<file path="src/rtl/pixel_compositor_pkg.sv">
`default_nettype none
// ============================================================================
//  Module      : pixel_compositor_pkg
//  Description : Shared constants for the pixel compositor: default widths,
//                screen geometry, reset split column and layer indices.
//  Revision    : 1.0
// ============================================================================
package pixel_compositor_pkg;

    localparam int LAYER_DEBUG    = 0;
    localparam int LAYER_MAP      = 1;
    localparam int LAYER_WALL     = 2;
    localparam int LAYERS_DEF     = LAYER_WALL + 1;

    localparam int COLOR_BITS_DEF = 6;
    localparam int HBITS_DEF      = 10;
    localparam int H_VIEW         = 640;
    localparam int SPLIT_DEF      = H_VIEW / 2;

    function automatic int id_bits(input int layers);
        return $clog2(layers + 1);
    endfunction

endpackage
`default_nettype wire

</file>
<file path="src/rtl/pixel_compositor_if.sv">
`default_nettype none
// ============================================================================
//  Module      : pixel_compositor_if
//  Description : Pixel, sync and config bundle between the layer generators
//                (master) and the compositor (slave).
//  Revision    : 1.0
// ============================================================================
interface pixel_compositor_if
    import pixel_compositor_pkg::*;
#(
    parameter int LAYERS     = LAYERS_DEF,
    parameter int COLOR_BITS = COLOR_BITS_DEF,
    parameter int HBITS      = HBITS_DEF
);
    localparam int ID_BITS = id_bits(LAYERS);

    logic                         i_visible;
    logic                         i_hsync;
    logic                         i_vsync;
    logic [HBITS-1:0]             i_hpos;
    logic [LAYERS-1:0]            i_layer_en;
    logic [LAYERS*COLOR_BITS-1:0] i_layer_rgb;
    logic [COLOR_BITS-1:0]        i_bg_left;
    logic [COLOR_BITS-1:0]        i_bg_right;
    logic                         i_cfg_wr;
    logic [LAYERS-1:0]            i_mask;
    logic [HBITS-1:0]             i_split;
    logic [COLOR_BITS-1:0]        o_rgb;
    logic                         o_hsync;
    logic                         o_vsync;
    logic                         o_visible;
    logic [ID_BITS-1:0]           o_layer_id;

    modport master (
        output i_visible, i_hsync, i_vsync, i_hpos, i_layer_en, i_layer_rgb,
               i_bg_left, i_bg_right, i_cfg_wr, i_mask, i_split,
        input  o_rgb, o_hsync, o_vsync, o_visible, o_layer_id
    );

    modport slave (
        input  i_visible, i_hsync, i_vsync, i_hpos, i_layer_en, i_layer_rgb,
               i_bg_left, i_bg_right, i_cfg_wr, i_mask, i_split,
        output o_rgb, o_hsync, o_vsync, o_visible, o_layer_id
    );

endinterface
`default_nettype wire

</file>
<file path="src/rtl/pixel_compositor_priority_select.sv">
`default_nettype none
// ============================================================================
//  Module      : pixel_compositor_priority_select
//  Description : Picks the lowest-index enabled layer and muxes its colour.
//  Revision    : 1.0
// ============================================================================
module pixel_compositor_priority_select
    import pixel_compositor_pkg::*;
#(
    parameter int LAYERS     = LAYERS_DEF,
    parameter int COLOR_BITS = COLOR_BITS_DEF,
    parameter int ID_BITS    = id_bits(LAYERS_DEF)
) (
    input  logic [LAYERS-1:0]            i_eff,
    input  logic [LAYERS*COLOR_BITS-1:0] i_layer_rgb,
    output logic                         o_hit,
    output logic [ID_BITS-1:0]           o_idx,
    output logic [COLOR_BITS-1:0]        o_rgb
);

    // Scan from the top down so the lowest set index is the last one written.
    always_comb begin
        o_hit = 1'b0;
        o_idx = '0;
        o_rgb = '0;
        for (int k = LAYERS - 1; k >= 0; k--) begin
            if (i_eff[k]) begin
                o_hit = 1'b1;
                o_idx = ID_BITS'(k);
                o_rgb = i_layer_rgb[k*COLOR_BITS +: COLOR_BITS];
            end
        end
    end

endmodule
`default_nettype wire

</file>
<file path="src/rtl/pixel_compositor.sv">
`default_nettype none
// ============================================================================
//  Module      : pixel_compositor
//  Description : Pipelined layer/background compositor with frame-synchronous
//                mask and split config; sync and visible delayed alongside.
//  Revision    : 1.0
// ============================================================================
module pixel_compositor
    import pixel_compositor_pkg::*;
#(
    parameter int LAYERS     = LAYERS_DEF,
    parameter int COLOR_BITS = COLOR_BITS_DEF,
    parameter int HBITS      = HBITS_DEF,
    parameter int PIPE       = 2
) (
    input  logic              clk,
    input  logic              reset,
    pixel_compositor_if.slave bus
);

    localparam int               ID_BITS   = id_bits(LAYERS);
    localparam int               SW        = COLOR_BITS + ID_BITS + 3;
    localparam logic [HBITS-1:0] SPLIT_RST = HBITS'(SPLIT_DEF);

    logic [LAYERS-1:0] act_mask_q, pend_mask_q;
    logic [HBITS-1:0]  act_split_q, pend_split_q;
    logic              cfg_pend_q;
    logic              vsync_q;
    logic              vsync_rise;

    assign vsync_rise = bus.i_vsync & ~vsync_q;

    // A write coinciding with the frame edge goes straight to the active set.
    always_ff @(posedge clk or posedge reset) begin
        if (reset) begin
            act_mask_q   <= '1;
            pend_mask_q  <= '1;
            act_split_q  <= SPLIT_RST;
            pend_split_q <= SPLIT_RST;
            cfg_pend_q   <= 1'b0;
            vsync_q      <= 1'b0;
        end else begin
            vsync_q <= bus.i_vsync;
            if (bus.i_cfg_wr) begin
                pend_mask_q  <= bus.i_mask;
                pend_split_q <= bus.i_split;
            end
            if (vsync_rise && bus.i_cfg_wr) begin
                act_mask_q  <= bus.i_mask;
                act_split_q <= bus.i_split;
                cfg_pend_q  <= 1'b0;
            end else if (vsync_rise && cfg_pend_q) begin
                act_mask_q  <= pend_mask_q;
                act_split_q <= pend_split_q;
                cfg_pend_q  <= 1'b0;
            end else if (bus.i_cfg_wr) begin
                cfg_pend_q  <= 1'b1;
            end
        end
    end

    logic [LAYERS-1:0]     eff;
    logic                  hit;
    logic [ID_BITS-1:0]    sel_idx;
    logic [COLOR_BITS-1:0] sel_rgb;

    assign eff = bus.i_layer_en & act_mask_q;

    pixel_compositor_priority_select #(
        .LAYERS     (LAYERS),
        .COLOR_BITS (COLOR_BITS),
        .ID_BITS    (ID_BITS)
    ) u_priority_select (
        .i_eff       (eff),
        .i_layer_rgb (bus.i_layer_rgb),
        .o_hit       (hit),
        .o_idx       (sel_idx),
        .o_rgb       (sel_rgb)
    );

    logic [COLOR_BITS-1:0] rgb_d;
    logic [ID_BITS-1:0]    id_d;
    logic [SW-1:0]         stage1_d;
    logic [SW-1:0]         stage1_q;

    always_comb begin
        rgb_d = (bus.i_hpos < act_split_q) ? bus.i_bg_left : bus.i_bg_right;
        id_d  = ID_BITS'(LAYERS);
        if (hit) begin
            rgb_d = sel_rgb;
            id_d  = sel_idx;
        end
        if (!bus.i_visible) begin
            rgb_d = '0;
            id_d  = '0;
        end
    end

    assign stage1_d = {rgb_d, id_d, bus.i_hsync, bus.i_vsync, bus.i_visible};

    always_ff @(posedge clk or posedge reset) begin
        if (reset) begin
            stage1_q <= '0;
        end else begin
            stage1_q <= stage1_d;
        end
    end

    logic [SW-1:0] tap [1:PIPE];
    assign tap[1] = stage1_q;

    for (genvar s = 2; s <= PIPE; s++) begin : g_delay
        logic [SW-1:0] dly_q;
        always_ff @(posedge clk or posedge reset) begin
            if (reset) begin
                dly_q <= '0;
            end else begin
                dly_q <= tap[s-1];
            end
        end
        assign tap[s] = dly_q;
    end

    assign {bus.o_rgb, bus.o_layer_id, bus.o_hsync, bus.o_vsync, bus.o_visible} = tap[PIPE];

endmodule
`default_nettype wire

</file>
<file path="src/flat_wrapper.sv">
// flat-port wrapper written by rule: the top's interface ports become plain ports
module pixel_compositor_flat import pixel_compositor_pkg::*;
#(
    parameter int LAYERS     = LAYERS_DEF,
    parameter int COLOR_BITS = COLOR_BITS_DEF,
    parameter int HBITS      = HBITS_DEF,
    parameter int PIPE       = 2
)
  (clk, reset, bus_i_visible, bus_i_hsync, bus_i_vsync, bus_i_hpos, bus_i_layer_en, bus_i_layer_rgb, bus_i_bg_left, bus_i_bg_right, bus_i_cfg_wr, bus_i_mask, bus_i_split, bus_o_rgb, bus_o_hsync, bus_o_vsync, bus_o_visible, bus_o_layer_id);
  pixel_compositor_if #(.LAYERS(LAYERS), .COLOR_BITS(COLOR_BITS), .HBITS(HBITS)) bus_i ();
  input  logic clk;
  input  logic reset;
  input wire logic [$bits(bus_i.i_visible)-1:0] bus_i_visible;
  input wire logic [$bits(bus_i.i_hsync)-1:0] bus_i_hsync;
  input wire logic [$bits(bus_i.i_vsync)-1:0] bus_i_vsync;
  input wire logic [$bits(bus_i.i_hpos)-1:0] bus_i_hpos;
  input wire logic [$bits(bus_i.i_layer_en)-1:0] bus_i_layer_en;
  input wire logic [$bits(bus_i.i_layer_rgb)-1:0] bus_i_layer_rgb;
  input wire logic [$bits(bus_i.i_bg_left)-1:0] bus_i_bg_left;
  input wire logic [$bits(bus_i.i_bg_right)-1:0] bus_i_bg_right;
  input wire logic [$bits(bus_i.i_cfg_wr)-1:0] bus_i_cfg_wr;
  input wire logic [$bits(bus_i.i_mask)-1:0] bus_i_mask;
  input wire logic [$bits(bus_i.i_split)-1:0] bus_i_split;
  output wire logic [$bits(bus_i.o_rgb)-1:0] bus_o_rgb;
  output wire logic [$bits(bus_i.o_hsync)-1:0] bus_o_hsync;
  output wire logic [$bits(bus_i.o_vsync)-1:0] bus_o_vsync;
  output wire logic [$bits(bus_i.o_visible)-1:0] bus_o_visible;
  output wire logic [$bits(bus_i.o_layer_id)-1:0] bus_o_layer_id;
  assign bus_i.i_visible = bus_i_visible;
  assign bus_i.i_hsync = bus_i_hsync;
  assign bus_i.i_vsync = bus_i_vsync;
  assign bus_i.i_hpos = bus_i_hpos;
  assign bus_i.i_layer_en = bus_i_layer_en;
  assign bus_i.i_layer_rgb = bus_i_layer_rgb;
  assign bus_i.i_bg_left = bus_i_bg_left;
  assign bus_i.i_bg_right = bus_i_bg_right;
  assign bus_i.i_cfg_wr = bus_i_cfg_wr;
  assign bus_i.i_mask = bus_i_mask;
  assign bus_i.i_split = bus_i_split;
  assign bus_o_rgb = bus_i.o_rgb;
  assign bus_o_hsync = bus_i.o_hsync;
  assign bus_o_vsync = bus_i.o_vsync;
  assign bus_o_visible = bus_i.o_visible;
  assign bus_o_layer_id = bus_i.o_layer_id;
  pixel_compositor #(.LAYERS(LAYERS), .COLOR_BITS(COLOR_BITS), .HBITS(HBITS), .PIPE(PIPE)) u_core (.clk(clk), .reset(reset), .bus(bus_i));
endmodule
</file>
<file path="config.mk">
export PLATFORM = ihp-sg13g2
export DESIGN_NAME = pixel_compositor_flat
export DESIGN_NICKNAME = d
export VERILOG_FILES = /design/src/rtl/pixel_compositor_pkg.sv /design/src/rtl/pixel_compositor_if.sv /design/src/rtl/pixel_compositor_priority_select.sv /design/src/rtl/pixel_compositor.sv /design/src/flat_wrapper.sv
export SDC_FILE = /design/constraint.sdc
export NUM_CORES = 1
export LEC_CHECK = 0
export ABC_AREA = 0
export ABC_CLOCK_PERIOD_IN_PS = 2300
export BUFFER_PORTS_ARGS = -buffer_cell sg13g2_buf_2
export CELL_PAD_IN_SITES_DETAIL_PLACEMENT = 1
export CELL_PAD_IN_SITES_GLOBAL_PLACEMENT = 1
export CORE_MARGIN = 24
export CORE_UTILIZATION = 43
export CTS_BUF_LIST = sg13g2_buf_8
export DETAILED_ROUTE_END_ITERATION = 8
export GPL_ROUTABILITY_DRIVEN = 0
export GPL_TIMING_DRIVEN = 0
export PLACE_DENSITY = 0.91
export SYNTH_ARGS = -nofsm -noshare
export SYNTH_HDL_FRONTEND = slang
export SYNTH_SLANG_ARGS = --single-unit
</file>
<file path="constraint.sdc">
create_clock -name clk -period 2.3 [get_ports clk]
set_clock_uncertainty 0.2 [all_clocks]
set_input_delay 0.575 -clock clk [delete_from_list [all_inputs] [get_ports clk]]
set_output_delay 0.575 -clock clk [all_outputs]
set_load 0.05 [all_outputs]
</file>
* Word-level counts from Yosys, hierarchy flattened *
Index checks and enable logic that the tools add are counted.

word-level totals
  register bits after elaboration = 50
  latch bits = 0
  RAM bits = 0
  ROM bits = 0
  input bits = 62
  output and inout bits = 11
  memories = 0

cells by class
  add/subtract/negate cells = 0
  $mul = 0
  divide/modulo/power cells = 0
  magnitude comparators = 1
  eq/ne operators = 0
  shift operators = 0
  mux-type cells = 21
  bitwise operators = 3
  reduce and logical (&&, ||, !) cells = 4

operators by type and width
  operator             number
  two-way mux 6 bit    6
  two-way mux 10 bit   2
  < comparator 10 bit  1
  two-way mux 2 bit    5
  two-way mux 1 bit    6
  two-way mux 3 bit    2
  AND 3 bit            1
  nonzero test 3 bit   1
  logical AND 1 bit    2
  nonzero test 2 bit   1
  AND 1 bit            1
  NOT 1 bit            1

* Depth between registers and ports, before layout *
Gate-level depths: netlist of run 1.

  word-level depth = 6
  mapped depth = 7
  depth with buffers taken out = 6

* Modules after synthesis *
Synthesis of run 1 repeated with hierarchy kept, for this count alone.

second synthesis, totals
  cell total of the unflattened synthesis = 195
  area total of the unflattened synthesis = 3960.6 um^2

by module, submodules not included
  module                            times used  cells each  area an instance (um^2)  seq. area each (um^2)
  pixel_compositor                  1           165         3659.6                   2400.5
  pixel_compositor_priority_select  1           30          301.0                    0.0

* Worst setup path before layout of run 1 *
Ideal clock, no wire load.

  path kind = input -> register
  start point = in bus_i_hpos[4]
  end point = reg u_core.stage1_q[10]
  library setup time = 129 ps
  data arrival time = 1329 ps
  required time = 1971 ps
  path slack = 642 ps
  stages = 6
  cells stage by stage = nand2b_1 a221oi_1 nand2_1 nor4_2 a221oi_1 o21ai_1

on the way
  cells in the longest elaborated chain, start to end = 4

RTL lines
  what                  RTL line                 text
  from (decl)           flat_wrapper.sv:16       input wire logic [$bits(bus_i.i_hpos)-1:0] bus_i_hpos;
  < comparator 10 bit   pixel_compositor.sv:87   rgb_d = (bus.i_hpos < act_split_q) ? bus.i_bg_left : bus.i_bg_right;
  two-way mux 6 bit     pixel_compositor.sv:87
  two-way mux 6 bit     pixel_compositor.sv:89   if (hit) begin
  two-way mux 6 bit     pixel_compositor.sv:93   if (!bus.i_visible) begin
  net u_core.rgb_d[5]   pixel_compositor.sv:81   logic [COLOR_BITS-1:0] rgb_d;
  to (signal assigned)  pixel_compositor.sv:105  stage1_q <= stage1_d;
  to (decl)             pixel_compositor.sv:84   logic [SW-1:0] stage1_q;

The timed path passes the listed nets, and every way through them passes these cells.
A chain may end at the register's enable or synchronous reset.

* Worst setup path after layout of run 1 *
  start point = in bus_i_visible
  end point = reg u_core.stage1_q[8]

on the way
  cells in the longest elaborated chain, start to end = 1

RTL lines
  what                 RTL line                text
  from (decl)          flat_wrapper.sv:13      input wire logic [$bits(bus_i.i_visible)-1:0] bus_i_visible;
  two-way mux 6 bit    pixel_compositor.sv:93
  net u_core.rgb_d[3]  pixel_compositor.sv:81

The timed path passes the listed nets, and every way through them passes these cells.

==> results of run 1 <==
power groups by stage:
stage	sequential, uW	combinational [uW]	clock, uW
global placement	1360	334	0
finish	1350	391	513
CTS	1360	389	524
floorplan	1410	184	0
detailed placement	1360	359	0
global route	1370	424	555
metal layers:
metal,part of all wire [%],routed length [um]
Metal5,0,0
Metal4,3.1,305
Metal3,37,3590
Metal2,60,5910
cell type report:
class	count	area (um2)	area share (%)
Buffer	6	54.4	1.06
Timing Repair Buffer	92	860	16.7
Inverter	10	54.4	1.06
Clock buffer	9	212	4.12
Multi-Input combinational cell	133	1530	29.7
Clock inverter	7	38.1	0.740
Sequential cell	49	2400	46.6
path summary, 6_finish.rpt:
| check | slack (ns) | cells after the start | end |
|---|---|---|---|
| worst max-delay path | 0.26 | 9 | u_core.stage1_q[8] |
| worst min-delay path | -0.0004 | 0 | u_core.g_delay[2].dly_q[5] |
| worst max register to register | 0.60 | 8 | u_core.stage1_q[8] |
| worst min register to register | -0.0004 | 0 | u_core.g_delay[2].dly_q[5] |
| max in group asynchronous | 0.75 | 5 | u_core.stage1_q[5] |
| min in group asynchronous | 0.58 | 3 | u_core.stage1_q[6] |
synth_stat cells:
cell	n	area share, %
a21o_1	3	0.94
a21oi_1	14	3.1
a221oi_1	8	2.9
a22oi_1	12	3.2
and2_1	1	0.22
and4_1	1	0.36
buf_1	3	0.54
buf_2	2	0.45
buf_4	1	0.36
dfrbpq_1	49	59
inv_1	10	1.3
mux2_1	27	12
nand2_1	10	1.8
nand2b_1	9	2.0
nand2b_2	1	0.36
nand3_1	2	0.45
nand4_1	3	0.81
nor2_1	13	2.3
nor2b_1	7	1.6
nor2b_2	1	0.31
nor3_1	2	0.45
nor4_2	1	0.54
o21ai_1	16	3.6
or4_1	1	0.36
xor2_1	1	0.36
worst max-delay path, cell delays in order:
cell and delay (ns):
buf_2 0.06, buf_1 0.16, nand4_1 0.13, buf_4 0.11
buf_1 0.15, nand2b_1 0.11, a221oi_1 0.29, a221oi_1 0.20
o21ai_1 0.08
state kept, by name, indices dropped and copies added, names as in the netlist:
signal                cells
u_core.stage1_q          11
u_core.g_delay.dly_q     11
u_core.pend_mask_q        3
u_core.act_mask_q         3
u_core.cfg_pend_q         1
u_core.act_split_q       10
u_core.pend_split_q      10
cells by family after synthesis:
group,count (synthesis)
AND/OR/NAND/NOR,52
XOR/XNOR,1
flip-flops,49
AO/OA/AOI/OAI,53
buffers and inverters,16
multiplexers,27
metrics by stage:
stage	utilization, %	cell area (um2)	power [uW]
6_report	58.8	5150	2260
3_5_place_dp	54.7	4780	1720
2_1_floorplan	-	4040	1590
3_3_place_gp	53.5	4680	1690
4_1_cts	58.8	5150	2270
5_1_grt	58.8	5150	2340
timing repair:
item,4_1_cts,5_1_grt
setup buffers,0,0
hold endpoints to repair,7,0
resized for setup,0,0
hold buffers,7,0
==> results.toml, run 1 <==
[status]
status = "finished with violations"
violations = "negative hold slack"

[floorplanning]
die_h_um = 145
core.rowCount = 24
die_x_um = 145
die_area_um2 = 21000
ioPinCount = 73
n_tap_cell = 0
core_area_um2 = 8750
initial_core_util_pct = 46.1

[finish]
diodes = 0
nFillCells = 546
nets = 363
final_common_cell = "buf_2"
synthToLayoutAreaGrowth_pct = 27.5
fin_cells = 306
final_cell_mix = "buf_2, dfrbpq_1, mux2_1"
drive_gt1_share_pct = 28.1

[routing]
wire_per_inst_um = 32.0
drtAntennaViolNets = 0
firstDrtPassIters = 4
viasPerCell = 6.08
drtIter0Drc = 113
vias = 1862
drt-total-wl_mm = 9.80
route.detailed.drc = 0

[hold_path]
hp-start = "u_core.stage1_q[5]"
hold_path_class = "register to register"

[sta]
final.setup.tns_ns = 0
final.setup.worst_slack_ns = 0.264
finalHoldViolCount = 1
hold_slack_ns = -0.000368
setup_viol = 0
slew_viol_final = 0
timing.final.crit_period_ns = 2.04
grt_setup_unrepaired = "no"
slew_headroom_pct = 82.3
max_freq_mhz = 491
drv_fanout = 0
worstMarginPinSlew_ns = 0.443
min_period_over_period_pct = 88.5

[worst_setup_path]
crit_start = "bus_i_visible"
reg2reg_from = "u_core.act_mask_q[0]"
end_kind = "register"
startpoint_type = "input pin"
crit_required_ns = 2.13
cp_max_fo = 8
cp.arrival_ns = 1.86
crit_type = "input pin to register"

[pwr]
p_sw_uw = 467
peakVddDrop_mv = 3.62
p_clk_share_pct = 22.7
leakage_uw = 0.232
power_frac_seq_pct = 60.0
switching_share_pct = 20.7
combPwrFrac_pct = 17.3
p_int_uw = 1790
power.density_nw_per_um2 = 439

[global_routing]
grt_pass1_wl_mm = 14.9
busiest_layer = "Metal2"
grt_max_degree = 9
grtUsagemetal2_pct = 18.7
overflow = 0
grt_pass1_vias = 2025
grt_util_all_layers_pct = 6.49
globalRoutemetal4Util_pct = 0.129
gr-usage-metal3_pct = 8.37
antenna_found_initial = 0

[logic_synthesis]
synthesis.nets = 260
synth_warnings = 1
synth.distinct_cells = 25
synth-simple-area-share_pct = 11.6
ys_ff_latch = 49
synthesis.area_um2 = 4040
synth_mux_area_share_pct = 12.1
synth_comb_area_leader = "compound AO/OA/AOI/OAI gates"
synth_compound_area_share_pct = 13.8
synth_xor_area_share_pct = 0.359
synth.avg_cell_area_um2 = 20.4
yosysSeqAreaShare_pct = 59.4
synth_cells = 198

[clock_tree]
cts_max_level = 3
clk_latency_ns = 0.17
clkSinkCount = 49
cts_buffer_depth = 2
cts_inserted_buffers = 9
cts_tree = "done"
root_buffer = "buf_8"
path_clk_slew_ns = 0.03

[place]
port_buffers = 71
place_hpwl_mm = 7.88
pre_cts_ws_ns = 0.145
dp.cells = 283

[job]
drv_cap = 0
Power figures use the tool's default switching activity.
==> run 2, diff against run 1 <==
CORE_UTILIZATION = 25   (was 43)
PLACE_DENSITY = 0.6   (was 0.91)
==> run 2 against run 1 <==
Net effect: the flow now finishes without violations; fmax grew 4.1%; highest routed layer unchanged; critical path type unchanged; global-route usage shrank 2.3 points; critical path depth is the same.
==> results.toml, run 2 (synthesis gave the netlist of run 1 again) <==
[status]
status = "finished clean"

[worst_setup_path]
cp_max_fo = 8
cp_slowest_stage_delay_ns = 0.26
reg2regPathDepth = 8
crit_required_ns = 2.13
slowest_stage = "a221oi_1"
cp.arrival_ns = 1.79
startpoint_type = "input pin"
r2r-end = "u_core.stage1_q[5]"
crit_type = "input pin to register"
crit_start = "bus_i_visible"
reg2reg_from = "u_core.act_mask_q[0]"
end_kind = "register"
r2r_setup_slack_ns = 0.67
critPathCapture = "u_core.stage1_q[5]"
crit_chain = "buf_2 > buf_1 > nand4_1 > buf_4 > buf_1 > nand2b_1 > a221oi_1 > a221oi_1 > o21ai_1"

[job]
drv_cap = 0

[hold_path]
hold_depth = 0
hold_path_class = "register to register"

[clock_tree]
cts_tree = "done"
clkSinkCount = 49
cts_inserted_buffers = 9
cts_buffer_depth = 2
path_clk_slew_ns = 0.03
cts_max_level = 3
clk_latency_ns = 0.17
root_buffer = "buf_8"

[sta]
timing.final.crit_period_ns = 1.95
slew_headroom_pct = 83.4
setup_viol = 0
final.setup.tns_ns = 0
drv_fanout = 0
max_freq_mhz = 512
finalHoldViolCount = 0
worstMarginPinSlew_ns = 0.416
slew_viol_final = 0
grt_setup_unrepaired = "no"
min_period_over_period_pct = 85.0

[floorplanning]
ioPinCount = 73
core_area_um2 = 15300
die_x_um = 175
die_h_um = 175
initial_core_util_pct = 26.3
n_tap_cell = 0
die_area_um2 = 30700
core.rowCount = 32

[finish]
synthToLayoutAreaGrowth_pct = 28.3
top_regs = "u_core.g_delay.dly_q: 11 flops, u_core.stage1_q: 11 flops"
nFillCells = 1087
nets = 365
final_cell_mix = "buf_2, dfrbpq_1, mux2_1"
diodes = 0
post-route-util_pct = 33.8
final_common_cell = "buf_2"
drive_gt1_share_pct = 27.9

[routing]
drtIter0Drc = 63
vias = 1767
wire_per_inst_um = 31.0
firstDrtPassIters = 4
drtAntennaViolNets = 0
viasPerCell = 5.74
drt-total-wl_mm = 9.56
route.detailed.drc = 0

[pwr]
peakVddDrop_mv = 4.36
leakage_uw = 0.639
power_uw = 2250
power.density_nw_per_um2 = 435

[global_routing]
grt_pass1_vias = 1963
grt_pass1_wl_mm = 14.0
grt_util_all_layers_pct = 4.15
antenna_found_initial = 0
overflow = 0
grt_max_degree = 9

[place]
place_hpwl_mm = 7.75
port_buffers = 71
run 2: cell types whose count changed in the layout (fill, tap and decap cells not counted):
cell	before	now
dlygate4sd3_1	7	9
run 2: what timing repair did:
| action | in CTS | in global routing |
|---|---|---|
| setup buffers | 0 | 0 |
| hold endpoints to repair | 9 | 0 |
| hold buffers | 9 | 0 |
| resized for setup | 0 | 0 |
run 2: metal layers:
metal   track usage (%)  wire [um]
Metal2             9.96       5230
Metal5                0          0
Metal3             6.94       4310
Metal4                0         30
run 2: worst min path at each step:
stage,startpoint,to
6_report,u_core.stage1_q[10],u_core.g_delay[2].dly_q[10]
5_1_grt,u_core.stage1_q[10],u_core.g_delay[2].dly_q[10]
2_1_floorplan,u_core.stage1_q[0],u_core.g_delay[2].dly_q[0]
3_5_place_dp,u_core.stage1_q[2],u_core.g_delay[2].dly_q[2]
4_1_cts,u_core.stage1_q[10],u_core.g_delay[2].dly_q[10]
3_3_place_gp,u_core.stage1_q[10],u_core.g_delay[2].dly_q[10]
run 2: worst max-delay path, delay by kind of cell:
kind                   cells  cell delay (ns)
AOI/OAI and AO/OA          3             0.50
buffers and inverters      4             0.47
and+or+nand+nor            2             0.25
run 2: stage by stage:
| step | setup WS, ns | cells | hold WS (ns) | instance area [um2] |
|---|---|---|---|---|
| 3_3_place_gp | 0.0222 | 269 | -0.0161 | 4680 |
| 2_1_floorplan | 0.460 | 198 | -0.0164 | 4040 |
| 3_5_place_dp | 0.173 | 283 | -0.0152 | 4780 |
| 6_report | 0.345 | 308 | 0.00176 | 5180 |
| 4_1_cts | 0.352 | 308 | 0.00279 | 5180 |
| 5_1_grt | 0.213 | 308 | 0.00571 | 5180 |
run 2: final cells by class:
cell class / instances / area (um2) / area share (%)
sequential: 49 / 2400 / 46.3
clock buffer: 9 / 212 / 4.10
inverter: 10 / 54.4 / 1.05
timing repair buffer: 94 / 893 / 17.2
clock inverter: 7 / 38.1 / 0.735
buffer: 6 / 54.4 / 1.05
multi-input combinational: 133 / 1530 / 29.5
run 2: report_power, final:
part	switching [uW]	internal [uW]
registers	35.6	1310
clock network	219	297
logic	204	182
==> run 3, diff against run 2 <==
ABC_CLOCK_PERIOD_IN_PS = 1600   (was 2300)
PLACE_DENSITY = 0.62   (was 0.6)
clock period = 1.6 ns   (was 2.3 ns; I/O delays follow)
==> run 3 against run 2 <==
Net effect: the run now ends with negative hold slack unresolved; power grew 45%; die area unchanged; cell count increased by 1.3%; first-iteration DRC count unchanged; wire length grew 3.0%; hold slack worse by 0.0059 ns; non-clock buffer count increased by 4; final area grew 1.1%; sequential share of layout area is 0.48 points lower; combinational power is 48% higher; critical path depth shrank 2; sequential power up 44%; critical path type unchanged; critical endpoint is now u_core.stage1_q[10].
==> results.toml, run 3 (synthesis gave the netlist of run 1 again) <==
[status]
status = "finished with violations"
violations = "negative hold slack"

[sta]
drv_fanout = 0
worstMarginPinSlew_ns = 0.341
timing.final.crit_period_ns = 1.53
finalHoldViolCount = 1
slew_viol_final = 0
grt_setup_unrepaired = "yes"
min_period_over_period_pct = 95.6
slew_headroom_pct = 86.4
final.setup.tns_ns = 0
hold_slack_ns = -0.00417
setup_viol = 0
max_freq_mhz = 654

[global_routing]
antenna_found_initial = 0
grt_max_degree = 9
grt_util_all_layers_pct = 4.33
grt_pass1_vias = 1963
overflow = 0
grt_pass1_wl_mm = 14.3

[hold_path]
hold_path_class = "register to register"

[place]
port_buffers = 71
place_hpwl_mm = 7.89

[worst_setup_path]
cp_slowest_stage_delay_ns = 0.32
cp.arrival_ns = 1.37
crit_type = "input pin to register"
end_kind = "register"
cp_num_cells = 7
cp_max_fo = 6
reg2regPathDepth = 6
crit_family = "compound AO/OA/AOI/OAI gates"
timing.critical_path.mode_cell = "o21ai_1"
crit_chain = "buf_2 > nand3_1 > a21o_1 > nand2_1 > o21ai_1 > a22oi_1 > o21ai_1"
path_buf_inv = 1
r2r_setup_slack_ns = 0.14
startpoint_type = "input pin"
crit_start = "bus_i_hpos[8]"
crit_required_ns = 1.44
r2r-end = "u_core.stage1_q[10]"
reg2reg_from = "u_core.act_split_q[8]"
critPathCapture = "u_core.stage1_q[10]"
slowest_stage = "o21ai_1"

[floorplanning]
die_h_um = 175
initial_core_util_pct = 26.3
ioPinCount = 73
die_x_um = 175
core.rowCount = 32
n_tap_cell = 0
core_area_um2 = 15300
die_area_um2 = 30700

[finish]
diodes = 0
drive_gt1_share_pct = 30.1
top_regs = "u_core.g_delay.dly_q: 11 flops, u_core.stage1_q: 11 flops"
nFillCells = 1101
nets = 369
synthToLayoutAreaGrowth_pct = 29.6
final_cell_mix = "buf_2, dfrbpq_1, mux2_1"
final_common_cell = "buf_2"

[routing]
wire_per_inst_um = 31.6
firstDrtPassIters = 4
drtAntennaViolNets = 0
drt-total-wl_mm = 9.85
vias = 1839
wl_metal4_um = 40
route.detailed.drc = 0
viasPerCell = 5.89
drtIter0Drc = 63
wl_metal3_mm = 4.35
metal2_length_mm = 5.45

[job]
drv_cap = 0

[clock_tree]
cts_buffer_depth = 2
clkSinkCount = 49
clk_latency_ns = 0.17
path_clk_slew_ns = 0.03
cts_inserted_buffers = 9
root_buffer = "buf_8"
cts_tree = "done"
cts_max_level = 3

[pwr]
power_uw = 3260
peakVddDrop_mv = 5.46
p_sw_uw = 671
p_int_uw = 2590
power.density_nw_per_um2 = 623
switching_share_pct = 20.6
leakage_uw = 0.633
power_frac_seq_pct = 59.5
p_clk_share_pct = 22.9
combPwrFrac_pct = 17.5
## run 3: final cells by class
type	count	area (um2)	share of cell area [%]
inverters	10	56.2	1.07
plain buffers	6	56.2	1.07
flip-flops and latches	49	2400	45.8
repair buffers	98	943	18.0
clock inverters	7	38.1	0.728
clock buffers	9	212	4.05
multi-input cells	133	1530	29.2
## run 3: how the worst min path moves through the flow
stage                                  start                          to  slack (ns)  depth (start not counted)
after floorplan           u_core.stage1_q[0]  u_core.g_delay[2].dly_q[0]       -0.02                          0
final                     u_core.stage1_q[8]  u_core.g_delay[2].dly_q[8]      -0.004                          0
after global placement    u_core.stage1_q[6]  u_core.g_delay[2].dly_q[6]       -0.02                          0
after CTS                 u_core.stage1_q[8]  u_core.g_delay[2].dly_q[8]      0.0002                          0
after global routing      u_core.stage1_q[8]  u_core.g_delay[2].dly_q[8]       0.005                          0
after detailed placement  u_core.stage1_q[4]  u_core.g_delay[2].dly_q[4]       -0.02                          0
## run 3: per-layer routing
layer	share of wire (%)	global-route usage, %	vias to the layer above
Metal1	-	-	980
Metal2	55	10.6	842
Metal3	44	7.09	17
Metal4	0.41	0	0
Metal5	0	0	-
## run 3: metrics by stage
stage	setup slack [ns]	hold slack [ns]	util, %	cell area [um2]	instances
after floorplan	0.117	-0.0164	-	4040	198
after global placement	-0.153	-0.0162	30.6	4680	269
after CTS	0.00542	0.000185	33.9	5200	309
after detailed placement	-0.410	-0.0152	31.2	4790	283
final	0.0709	-0.00417	34.2	5240	312
after global routing	-0.00589	0.00474	34.2	5240	312
## run 3: repair_timing
item / CTS / global route
setup endpoints to repair: 7 / 8
pin swaps: 0 / 5
hold endpoints to repair: 9 / 0
hold buffers: 9 / 0
setup buffers: 1 / 3
gates resized for setup: 3 / 3
## run 3: power groups by stage
stage / combinational, uW / clock [uW] / sequential (uW)
4_1_cts: 566 / 769 / 1940
6_report: 572 / 748 / 1940
2_1_floorplan: 265 / 0 / 2020
5_1_grt: 624 / 820 / 1960
3_3_place_gp: 491 / 0 / 1950
3_5_place_dp: 517 / 0 / 1960
